### src/rtl/crossbar_loader_pkg.sv
// Shared definitions for the crossbar command loader: FSM states, command byte layout and
// small constant helpers used to size the phase timer.
package crossbar_loader_pkg;

  typedef enum logic [2:0] {
    StIdle,
    StGetTo,
    StSetup,
    StPulse,
    StHold
  } state_e;

  localparam int unsigned CmdWidth  = 8;
  localparam int unsigned ClearFlag = 7;

  function automatic int unsigned max2(int unsigned a, int unsigned b);
    return (a > b) ? a : b;
  endfunction

  // A clear-column B0 is always legal; otherwise the source index must exist.
  function automatic logic from_legal(logic [CmdWidth-1:0] b0, int unsigned in_n);
    return b0[ClearFlag] || (32'(b0[6:0]) < in_n);
  endfunction

endpackage

### src/rtl/crossbar_loader_timer.sv
// Loadable down-counter with zero flag; sequences the SETUP/PULSE/HOLD phases and the
// optional B1 timeout.
module crossbar_loader_timer #(
  parameter int unsigned CntW = 4
) (
  input  logic            clk,
  input  logic            reset,
  input  logic            load,
  input  logic [CntW-1:0] value,
  output logic [CntW-1:0] count,
  output logic            zero
);

  assign zero = (count == '0);

  always_ff @(posedge clk) begin
    if (reset) begin
      count <= '0;
    end else if (load) begin
      count <= value;
    end else if (!zero) begin
      count <= count - CntW'(1);
    end
  end

endmodule

### src/rtl/crossbar_loader.sv
// Parses two-byte route commands from the UART byte stream and drives the crossbar
// from/to/put port. Define CROSSBAR_LOADER_TIMEOUT_EN to abandon a lone B0 after TIMEOUT cycles.
module crossbar_loader
  import crossbar_loader_pkg::*;
#(
  parameter int unsigned W       = 8,
  parameter int unsigned IN      = 8,
  parameter int unsigned OUT     = 8,
  parameter int unsigned SETUP   = 2,
  parameter int unsigned PULSE   = 2,
  parameter int unsigned HOLD    = 2,
  parameter int unsigned TIMEOUT = 1000
) (
  input  logic                clk,
  input  logic                reset,
  input  logic [CmdWidth-1:0] rx_data,
  input  logic                rx_valid,
  output logic                rx_ready,
  output logic [W-1:0]        from,
  output logic [W-1:0]        to,
  output logic                put,
  output logic                busy,
  output logic                done,
  output logic                err
);

  localparam int unsigned MaxPhase = max2(max2(SETUP, PULSE), HOLD);
`ifdef CROSSBAR_LOADER_TIMEOUT_EN
  localparam int unsigned MaxCnt = max2(MaxPhase, TIMEOUT);
`else
  localparam int unsigned MaxCnt = MaxPhase;
`endif
  localparam int unsigned CntW = $clog2(MaxCnt + 1);

  state_e              state_q;
  logic [CmdWidth-1:0] b0_q;
  logic                accept;
  logic                cmd_ok;
  logic                tmr_load;
  logic                tmr_zero;
  logic [CntW-1:0]     tmr_value;
  logic [CntW-1:0]     tmr_count;

  assign rx_ready = !reset && ((state_q == StIdle) || (state_q == StGetTo));
  assign accept   = rx_valid && rx_ready;
  assign cmd_ok   = from_legal(b0_q, IN) && (32'(rx_data) < OUT);

  // Each phase lasts N cycles, so the timer is loaded with N-1 on entry.
  always_comb begin
    tmr_load  = 1'b0;
    tmr_value = '0;
    unique case (state_q)
      StIdle: begin
`ifdef CROSSBAR_LOADER_TIMEOUT_EN
        tmr_load  = accept;
        tmr_value = CntW'(TIMEOUT - 1);
`endif
      end
      StGetTo: begin
        tmr_load  = accept && cmd_ok;
        tmr_value = CntW'(SETUP - 1);
      end
      StSetup: begin
        tmr_load  = tmr_zero;
        tmr_value = CntW'(PULSE - 1);
      end
      StPulse: begin
        tmr_load  = tmr_zero;
        tmr_value = CntW'(HOLD - 1);
      end
      default: ;
    endcase
  end

  crossbar_loader_timer #(
    .CntW (CntW)
  ) u_timer (
    .clk   (clk),
    .reset (reset),
    .load  (tmr_load),
    .value (tmr_value),
    .count (tmr_count),
    .zero  (tmr_zero)
  );

  always_ff @(posedge clk) begin
    if (reset) begin
      state_q <= StIdle;
      b0_q    <= '0;
      from    <= '0;
      to      <= '0;
      put     <= 1'b0;
      busy    <= 1'b0;
      done    <= 1'b0;
      err     <= 1'b0;
    end else begin
      done <= 1'b0;
      err  <= 1'b0;
      unique case (state_q)
        StIdle: begin
          if (accept) begin
            b0_q    <= rx_data;
            state_q <= StGetTo;
          end
        end
        StGetTo: begin
          if (accept) begin
            if (cmd_ok) begin
              from    <= b0_q[ClearFlag] ? '1 : b0_q[W-1:0];
              to      <= rx_data[W-1:0];
              busy    <= 1'b1;
              state_q <= StSetup;
            end else begin
              err     <= 1'b1;
              state_q <= StIdle;
            end
          end
`ifdef CROSSBAR_LOADER_TIMEOUT_EN
          else if (tmr_zero) begin
            err     <= 1'b1;
            state_q <= StIdle;
          end
`endif
        end
        StSetup: begin
          if (tmr_zero) begin
            put     <= 1'b1;
            state_q <= StPulse;
          end
        end
        StPulse: begin
          if (tmr_zero) begin
            put     <= 1'b0;
            done    <= (HOLD == 32'd1);
            state_q <= StHold;
          end
        end
        StHold: begin
          // done is registered, so raise it one cycle ahead of the last HOLD cycle.
          if (tmr_count == CntW'(1)) done <= 1'b1;
          if (tmr_zero) begin
            busy    <= 1'b0;
            state_q <= StIdle;
          end
        end
        default: state_q <= StIdle;
      endcase
    end
  end

endmodule

### config.mk
export PLATFORM = ihp-sg13g2
export DESIGN_NAME = crossbar_loader
export DESIGN_NICKNAME = d
export VERILOG_FILES = /design/src/rtl/crossbar_loader_pkg.sv /design/src/rtl/crossbar_loader_timer.sv /design/src/rtl/crossbar_loader.sv
export SDC_FILE = /design/constraint.sdc
export NUM_CORES = 1
export LEC_CHECK = 0
export BUFFER_PORTS_ARGS = -buffer_cell sg13g2_buf_2
export CORE_AREA = 18 18 124 127
export DETAILED_ROUTE_END_ITERATION = 7
export DIE_AREA = 0 0 142 145
export HOLD_SLACK_MARGIN = 0.03
export PLACE_DENSITY_LB_ADDON = 0.25
export SYNTH_ARGS = -nofsm -noshare
export SYNTH_HDL_FRONTEND = slang
export SYNTH_HIERARCHICAL = 1
export SYNTH_SLANG_ARGS = --single-unit
### constraint.sdc
create_clock -name clk -period 1.52 [get_ports clk]
set_input_delay 0.304 -clock clk [delete_from_list [all_inputs] [get_ports clk]]
set_output_delay 0.304 -clock clk [all_outputs]
set_load 0.1 [all_outputs]
==> reports/qor.csv, run 1 <==
stage,metric,value,unit
run_status,status,"complete, no violations",
drt,drt_wl_total,4800,µm
drt,drt-pass1-iter-count,3,
yosys,ys_dominant_reg_cell,dfrbpq_1,
yosys,synthSimpleGateAreaFrac,24.7,%
drt,vias,1113,
power,p_per_area,506,nW/µm²
drt,wl_per_cell,20.6,µm
clocking,cts_resized,0,
clocking,htreeDepth,3,
drt,drt-initial-drc-count,64,
timing,whs,0.257,ns
die,dieArea,20600,µm²
clocking,clkTransAtPathRegs,0.04,ns
drt,drc,0,
timing,fin_setup_tns,0,ns
clocking,insertion_delay,0.23,ns
setup_path,cp.required,1.22,ns
die,die_w,142,µm
global_routing,grt_max_degree,9,
yosys,yosysMostFrequentCell,dfrbpq_1,
die,die_h,145,µm
final_layout,post-route-util,30.7,%
timing,relSlewSlack,90.3,%
global_routing,antenna_found_initial,0,
clocking,clk_path_buf_depth,2,
clocking,cts_setup_buffers,0,
clocking,cts-root-buf,buf_4,
power,max-vdd-ir-drop,4.02,mV
yosys,synth_top_cell_by_area,dfrbpq_1,
timing,tightestPinTransition,0.243,ns
yosys,synth-compound-area-share,6.25,%
yosys,yosysSeqAreaShare,58.7,%
flow_run,drv_cap,0,
setup_path,cp.arrival,0.91,ns
timing,finalCritPeriodShare,79.8,%
setup_path,setup.worst_path.start_class,flip-flop,
yosys,yosys-top-cells-area,"dfrbpq_1, nand2b_1, mux2_1, nand2_1, a21oi_1",
yosys,ys_ff_latch,33,
power,p_leak,488,nW
timing,rsz0062_at_grt,no,
timing,skew,0.00434,ns
placement,hpwlAfterDp,3780,µm
timing,fmax,825,MHz
power,power,1.74,mW
yosys,netlist_area,2760,µm²
timing,hold_violations,0,
yosys,synth_common_cells,"dfrbpq_1, nand2b_1, nand2_1, a21oi_1, nor2b_1",
timing,setup_viol,0,
setup_path,worst_setup_path_end_kind,output port,
drt,viasPerCell,4.78,
final_layout,drive_above_1_share,20.2,%
clocking,cts_hold_buf,0,
placement,portBuffers,31,
final_layout,diodes,0,
yosys,synthXorXnorAreaFrac,0.527,%
yosys,ys_types,27,
die,io_pins,32,
setup_path,cp_max_fo,8,
placement,place_congestion,0.471,
yosys,synth_comb_area_leader,simple AND/OR/NAND/NOR gates,
die,initial_utilization,24.7,%
timing,drv_fanout,0,
yosys,syn_area_per_cell,18.1,µm²
clocking,cts_buffers,9,
clocking,cts_tree,built,
yosys,synth_mux_area_share,3.95,%
global_routing,grt.total_usage,3.48,%
global_routing,grt_pass1_vias,1161,
hold_path,hp-class,primary input to flip-flop,
final_layout,nFillCells,789,
timing,drv_slew,0,
die,coreArea,11200,µm²
yosys,synth_top_cell_area_share,58.7,%
yosys,yosys_warnings,4,
setup_path,path_class,flip-flop to output port,
final_layout,nets,239,
clocking,cts_sinks,33,
yosys,syn_inst,152,
die,fp-row-count,28,
drt,antenna_left,0,
final_layout,area_delta_synth_final,24.4,%
global_routing,grt_overflow,0,
global_routing,grt_pass1_wl,7390,µm
die,tap-cell-count,0,
final_layout,multi_input_area,983,µm²
final_layout,regArea,1620,µm²
timing,period_needed,1.21,ns
[path summary, 6_finish.rpt]
path | start | to | slack, ns | cells past startpoint
setup / recovery | state_q[2] | rx_ready | 0.31 | 3
setup reg to reg | state_q[0] | from[7] | 0.34 | 6
hold reg to reg | to[3] | to[3] | 0.28 | 2
hold / removal | rx_data[4] | b0_q[4] | 0.26 | 3
[layout by cell type (no fill, tap or decap), drive strengths merged, types with 2 or more instances in the layout]
cell / synthesis / routed
or2: 6 / 6
tiehi: 2 / 33
nand2: 14 / 14
nand2b: 16 / 16
nor2b: 11 / 11
nand3: 4 / 4
nor4: 5 / 5
dfrbpq: 33 / 33
nand3b: 2 / 2
nor3: 6 / 6
buf: 8 / 51
mux2: 6 / 6
inv: 9 / 16
o21ai: 8 / 8
a21oi: 11 / 11
nor2: 6 / 6
[sequential cells by signal (all words and copies together), names as in the netlist]
signal         count
done               1
state_q            3
b0_q               8
from               8
err                1
u_timer/count      2
busy               1
put                1
to                 8
[critical path: stages (launching register included)]
cell      delay, ns
dfrbpq_1       0.19
buf_1          0.15
nor3_2         0.12
buf_2          0.23
[power breakdown]
| group | switching [mW] | internal [mW] | total [mW] |
|---|---|---|---|
| clock network | 0.223 | 0.230 | 0.454 |
| logic | 0.0517 | 0.0344 | 0.0862 |
| registers | 0.00587 | 1.19 | 1.20 |
| total | 0.280 | 1.45 | 1.74 |
[per-layer routing]
metal   track usage, %  wire, µm  vias to the layer above
Metal1               -         -                      649
Metal4               0        18                        0
Metal3            5.78      2130                        4
Metal2            8.39      2650                      460
Metal5               0         0                        -
[area by class of cell]
class,instances,share of cell area (%)
sequential,33,47.1
clock buffer,9,3.81
inverter,9,1.43
multi-input combinational,99,28.7
timing repair buffer,42,10.6
clock inverter,7,1.11
tie,34,7.20
[per-stage QoR]
stage / area [µm²] / setup WS, ns / std cells
floorplan: 2990 / 0.189 / 183
global placement: 3260 / 0.232 / 217
detailed placement: 3260 / 0.226 / 217
CTS: 3430 / 0.282 / 233
global route: 3430 / 0.217 / 233
finish: 3430 / 0.308 / 233
[kinds of logic (layout without fill, tap and decap cells)]
group / count (synthesis) / in the layout
AO/OA/AOI/OAI: 19 / 19
buffers and inverters: 17 / 67
flip-flops: 33 / 33
XOR/XNOR: 1 / 1
multiplexers: 6 / 6
AND/OR/NAND/NOR: 73 / 73
other: 3 / 34
Power figures use the tool's default switching activity.
==> run 2: changes to the inputs <==
--- a/config.mk
+++ b/config.mk
@@ -5,10 +5,11 @@
 export SDC_FILE = /design/constraint.sdc
 export NUM_CORES = 1
 export LEC_CHECK = 0
+export ABC_AREA = 1
 export BUFFER_PORTS_ARGS = -buffer_cell sg13g2_buf_2
-export CORE_AREA = 18 18 124 127
+export CORE_AREA = 18 18 126 129
 export DETAILED_ROUTE_END_ITERATION = 7
-export DIE_AREA = 0 0 142 145
+export DIE_AREA = 0 0 144 147
 export HOLD_SLACK_MARGIN = 0.03
 export PLACE_DENSITY_LB_ADDON = 0.25
 export SYNTH_ARGS = -nofsm -noshare
==> constraint.sdc (replaced) <==
create_clock -name clk -period 1.05 [get_ports clk]
set_input_delay 0.21 -clock clk [delete_from_list [all_inputs] [get_ports clk]]
set_output_delay 0.21 -clock clk [all_outputs]
set_load 0.1 [all_outputs]
==> reports/qor.csv, run 2 <==
stage,metric,value,unit
run_status,status,"complete, but fails checks",
run_status,violations,negative setup slack,
die,tap-cell-count,0,
yosys,yosys_warnings,4,
drt,drc,0,
final_layout,area_delta_synth_final,35.6,%
clocking,clk_path_buf_depth,2,
power,combPwrFrac,22.2,%
power,max-vdd-ir-drop,8.02,mV
timing,whs,0.182,ns
yosys,synth_top_cell_by_area,dfrbpq_1,
drt,drt-initial-drc-count,33,
timing,hold_violations,0,
clocking,cts_buffers,9,
setup_path,path_class,flip-flop to output port,
final_layout,most-common-layout-cells,"buf_2, tiehi, dfrbpq_1",
power,p_leak,506,nW
timing,skew,0.00399,ns
yosys,yosysSeqAreaShare,57.0,%
setup_path,r2r_cells,9,
final_layout,nFillCells,816,
timing,finalCritPeriodShare,101,%
drt,drt-pass1-iter-count,4,
placement,hpwlAfterDp,4050,µm
setup_path,cp.required,0.84,ns
power,clkPwrFrac,19.8,%
hold_path,worstHoldPathCells,3,
setup_path,cp_max_fo,8,
final_layout,stdcell_count,288,
clocking,cts-root-buf,buf_4,
setup_path,reg2reg_slack,0,ns
drt,wl_per_cell,18.3,µm
timing,relSlewSlack,91.3,%
timing,setup_viol,1,
power,swShare,24.5,%
timing,period_needed,1.06,ns
final_layout,layout_commonest_cell,buf_2,
power,power,3.31,mW
setup_path,cp.arrival,0.85,ns
global_routing,grt_pass1_wl,8470,µm
yosys,syn_inst,177,
final_layout,nets,294,
hold_path,hp-class,primary input to flip-flop,
drt,vias,1334,
clocking,cts_sinks,33,
drt,viasPerCell,4.63,
die,io_pins,32,
clocking,insertion_delay,0.22,ns
global_routing,grt_pass1_vias,1483,
yosys,syn_area_per_cell,16.0,µm²
flow_run,drv_cap,0,
drt,drt_wl_total,5270,µm
clocking,cts_tree,built,
final_layout,post-route-util,32.7,%
global_routing,busiest_layer,Metal2,
global_routing,use_metal3,6.74,%
power,p_per_area,859,nW/µm²
yosys,yosys-top-cells-area,"dfrbpq_1, a21oi_1, nor2_1, nand2_1, inv_1",
timing,rsz0062_at_grt,yes,
placement,portBuffers,31,
timing,layout_setup_ws,-0.0126,ns
die,dieArea,21200,µm²
yosys,ys_ff_latch,33,
hold_path,min_from,rx_data[1],
timing,fmax,941,MHz
timing,drv_fanout,0,
yosys,ys_types,24,
die,die_h,147,µm
drt,antenna_left,0,
final_layout,drive_above_1_share,28.1,%
global_routing,grt_max_degree,9,
power,switching_power,810,µW
yosys,synth_common_cells,"dfrbpq_1, nor2_1, nand2_1, a21oi_1, inv_1",
yosys,synth_top_cell_area_share,57.0,%
final_layout,top_regs,"b0_q (8), from (8), to (8)",
die,die_w,144,µm
hold_path,holdPathEnd,b0_q[1],
final_layout,diodes,0,
global_routing,grt.metal4_usage,0,%
setup_path,worst_setup_path_end_kind,output port,
placement,pre_cts_slack,-0.0934,ns
global_routing,antenna_found_initial,0,
global_routing,grt.total_usage,3.69,%
power,p_int,2.49,mW
setup_path,setup.worst_path.start_class,flip-flop,
yosys,ys_dominant_reg_cell,dfrbpq_1,
clocking,htreeDepth,3,
setup_path,timing.rr.end,to[0],
yosys,yosysMostFrequentCell,dfrbpq_1,
global_routing,grt_overflow,0,
die,coreArea,11800,µm²
power,power_frac_seq,58.0,%
die,initial_utilization,24.1,%
placement,place_inst,267,
timing,drv_slew,0,
die,fp-row-count,29,
setup_path,rr_startpoint,state_q[1],
timing,tightestPinTransition,0.219,ns
global_routing,grtUsagemetal2,8.17,%
clocking,cts_hold_buf,0,
clocking,clkTransAtPathRegs,0.04,ns
yosys,netlist_area,2840,µm²
placement,place_congestion,0.471,
==> run 2: cell types whose count changed in the layout (fill, tap and decap cells not counted), sizes merged, moves of 2 or more <==
cell	change
buf	+27
nor2	+21
inv	+13
nand2	+13
nor2b	-10
a21oi	+9
nand2b	-7
mux2	-6
nand3	+6
or2	-6
nor4	-5
and3	+4
nand3b	-2
==> run 2: what timing repair did <==
item | 4_1_cts | 5_1_grt
resized for setup | 5 | 17
setup buffers | 1 | 4
setup endpoints to repair | 14 | 30
pin swaps | 3 | 8
==> run 2: kinds of logic after synthesis <==
logic type | synth area share (%)
simple gates | 26.5
compound gates | 9.14
other cells | 0.767
flops | 57.0
buf+inv | 6.65
==> run 2: metal layers <==
metal / up-vias / part of all wire (%) / wire length, µm
Metal2: 557 / 51 / 2670
Metal5: - / 0 / 0
Metal3: 4 / 49 / 2570
Metal1: 773 / - / -
Metal4: 0 / 0.70 / 37
==> run 2: worst max path at each step <==
stage | start | endpoint | slack (ns) | cells after the start
final | state_q[2] | rx_ready | -0.01 | 4
after detailed placement | reset | to[0] | -0.09 | 10
after global routing | state_q[2] | from[1] | -0.1 | 8
after global placement | reset | from[7] | -0.09 | 10
after floorplan | state_q[2] | u_timer/count[0] | -0.16 | 10
after CTS | state_q[2] | rx_ready | 0.005 | 3
==> run 2: critical path, stage by stage (launching register included) <==
cell and delay (ns):
dfrbpq_2 0.19, buf_1 0.07, buf_4 0.09, nor3_2 0.13, buf_8 0.14
==> run 2: power by group through the flow <==
stage | Clock [mW] | Combinational (mW) | Sequential [mW]
global placement | 0 | 0.664 | 1.93
finish | 0.654 | 0.732 | 1.92
floorplan | 0 | 0.404 | 2.00
CTS | 0.690 | 0.687 | 1.91
detailed placement | 0 | 0.663 | 1.93
global route | 0.744 | 0.809 | 1.93
==> run 2: cell type report <==
class                      instances  area [µm²]  share of cell area (%)
clock inverter                     7        38.1                   0.990
multi-input combinational        114        1040                    27.1
sequential                        33        1620                    42.1
tie                               34         247                    6.41
inverter                          22         131                    3.39
clock buffer                       9         131                    3.39
timing repair buffer              69         640                    16.6
==> run 2: stage by stage <==
step	instance area [µm²]	TNS, ns
final	3850	-0.0126
after global routing	3850	-1.94
after CTS	3760	0
after detailed placement	3570	-1.24
after global placement	3570	-1.16
after floorplan	3080	-1.48
==> run 3: changes to the inputs <==
--- a/config.mk
+++ b/config.mk
@@ -7,12 +7,13 @@
 export LEC_CHECK = 0
 export ABC_AREA = 1
 export BUFFER_PORTS_ARGS = -buffer_cell sg13g2_buf_2
-export CORE_AREA = 18 18 126 129
+export CORE_AREA = 25 25 117 156
 export DETAILED_ROUTE_END_ITERATION = 7
-export DIE_AREA = 0 0 144 147
+export DIE_AREA = 0 0 142 181
 export HOLD_SLACK_MARGIN = 0.03
 export PLACE_DENSITY_LB_ADDON = 0.25
 export SYNTH_ARGS = -nofsm -noshare
 export SYNTH_HDL_FRONTEND = slang
 export SYNTH_HIERARCHICAL = 1
 export SYNTH_SLANG_ARGS = --single-unit
+export TNS_END_PERCENT = 1
==> reports/qor.csv, run 3 (synthesized netlist as in run 2, its figures left out) <==
stage,metric,value,unit
run_status,status,"complete, but fails checks",
run_status,violations,negative setup slack,
die,dieArea,25700,µm²
timing,fin_setup_tns,-0.00216,ns
setup_path,path_class,flip-flop to flip-flop,
global_routing,grt_pass1_vias,1386,
drt,drt-pass1-iter-count,4,
clocking,insertion_delay,0.22,ns
global_routing,grt.total_usage,3.16,%
final_layout,most-common-layout-cells,"buf_2, tiehi, dfrbpq_1",
timing,finalCritPeriodShare,100,%
setup_path,crit_chain,nor2_2 -> nand3_1 -> nor3_2 -> buf_2 -> nand3_1 -> buf_2 -> nand2_1 -> nor2_1,
drt,drt-initial-drc-count,22,
final_layout,multi_input_area,1030,µm²
timing,skew,0.00647,ns
global_routing,grt_max_degree,9,
timing,whs,0.174,ns
die,initial_utilization,24.2,%
timing,period_needed,1.05,ns
final_layout,nFillCells,828,
drt,wl_per_cell,19.4,µm
placement,hpwlAfterDp,4460,µm
clocking,clk_path_buf_depth,2,
timing,rsz0062_at_grt,yes,
die,die_h,181,µm
setup_path,slowest_stage,dfrbpq_2,
global_routing,antenna_found_initial,0,
timing,hold_violations,0,
global_routing,grt_overflow,0,
final_layout,post-route-util,32.3,%
final_layout,drive_above_1_share,26.4,%
clocking,cts_buffers,9,
setup_path,cp.arrival,1.16,ns
drt,drt_wl_total,5520,µm
clocking,htreeDepth,3,
hold_path,hp-class,primary input to flip-flop,
die,die_w,142,µm
clocking,cts_hold_buf,0,
die,fp-row-count,34,
placement,placed_area,3550,µm²
setup_path,worst_setup_path_end_kind,flip-flop,
timing,drv_fanout,0,
die,coreArea,11700,µm²
drt,vias,1329,
clocking,cts-root-buf,buf_4,
setup_path,cp_max_fo,3,
final_layout,nets,290,
power,max-vdd-ir-drop,5.54,mV
final_layout,layout_commonest_cell,buf_2,
power,p_per_area,865,nW/µm²
timing,tightestPinTransition,0.228,ns
timing,setup_viol,1,
power,p_leak,502,nW
final_layout,regArea,1620,µm²
clocking,cts_sinks,33,
clocking,cts_tree,built,
final_layout,fin_area,3780,µm²
global_routing,grt_pass1_wl,8580,µm
timing,layout_setup_ws,-0.00216,ns
clocking,clkTransAtPathRegs,0.04,ns
setup_path,cp.required,1.16,ns
placement,portBuffers,31,
final_layout,area_delta_synth_final,33.3,%
drt,antenna_left,0,
die,io_pins,32,
timing,relSlewSlack,90.9,%
setup_path,setup.worst_path.start_class,flip-flop,
drt,drc,0,
final_layout,top_regs,"b0_q (8), from (8), to (8)",
die,tap-cell-count,0,
drt,viasPerCell,4.68,
placement,place_congestion,0.478,
timing,drv_slew,0,
setup_path,max_stage_delay,0.19,ns
final_layout,diodes,0,
timing,fmax,950,MHz
flow_run,drv_cap,0,
placement,pre_cts_slack,-0.0993,ns
## run 3: cell types whose count changed in the layout (fill, tap and decap cells not counted), sizes merged
| cell | previous run | this run |
|---|---|---|
| buf | 78 | 74 |
## run 3: worst max-delay path, delay by kind of cell (launching register included)
family                 cells  cell delay (ns)
buffers and inverters      2             0.24
flip-flops                 1             0.19
AND/OR/NAND/NOR            6             0.51
## run 3: area by class of cell
| type | count | share of cell area [%] |
|---|---|---|
| multi-input cells | 114 | 27.1 |
| clock inverters | 7 | 1.01 |
| inverters | 22 | 3.55 |
| repair buffers | 65 | 15.5 |
| flip-flops and latches | 33 | 42.8 |
| tie cells | 34 | 6.52 |
| clock buffers | 9 | 3.45 |
## run 3: timing repair
| action | 4_1_cts | 5_1_grt |
|---|---|---|
| resized for setup | 7 | 6 |
| endpoints found under the hold margin | 0 | 0 |
| gates cloned | 0 | 0 |
| pin swaps | 3 | 4 |
| setup buffers | 1 | 2 |
| endpoints found under the setup margin | 9 | 31 |
## run 3: stage by stage
step / instances / total power [mW]
floorplan: 208 / 2.40
global placement: 265 / 2.61
detailed placement: 265 / 2.61
CTS: 282 / 3.30
global route: 284 / 3.44
finish: 284 / 3.27
## run 3: final timing paths
path / startpoint / depth (start not counted) / slack (ns) / endpoint
max: state_q[2] / 8 / -0.002 / from[7]
min reg2reg: to[6] / 1 / 0.28 / to[6]
min: rx_data[1] / 3 / 0.17 / b0_q[1]
max reg2reg: state_q[2] / 8 / -0.002 / from[7]
## run 3: power breakdown
group | total [mW] | internal, mW | switching (mW)
clock network | 0.653 | 0.334 | 0.319
registers | 1.92 | 1.87 | 0.0419
logic | 0.703 | 0.256 | 0.447
total | 3.27 | 2.46 | 0.808
## run 3: routing by layer
metal | GRT usage [%] | vias to the layer above | wire length (µm) | share of wire (%)
Metal1 | - | 770 | - | -
Metal2 | 8.99 | 544 | 3350 | 61
Metal3 | 4.17 | 15 | 2050 | 37
Metal4 | 0 | 0 | 113 | 2.0
Metal5 | 0 | - | 0 | 0
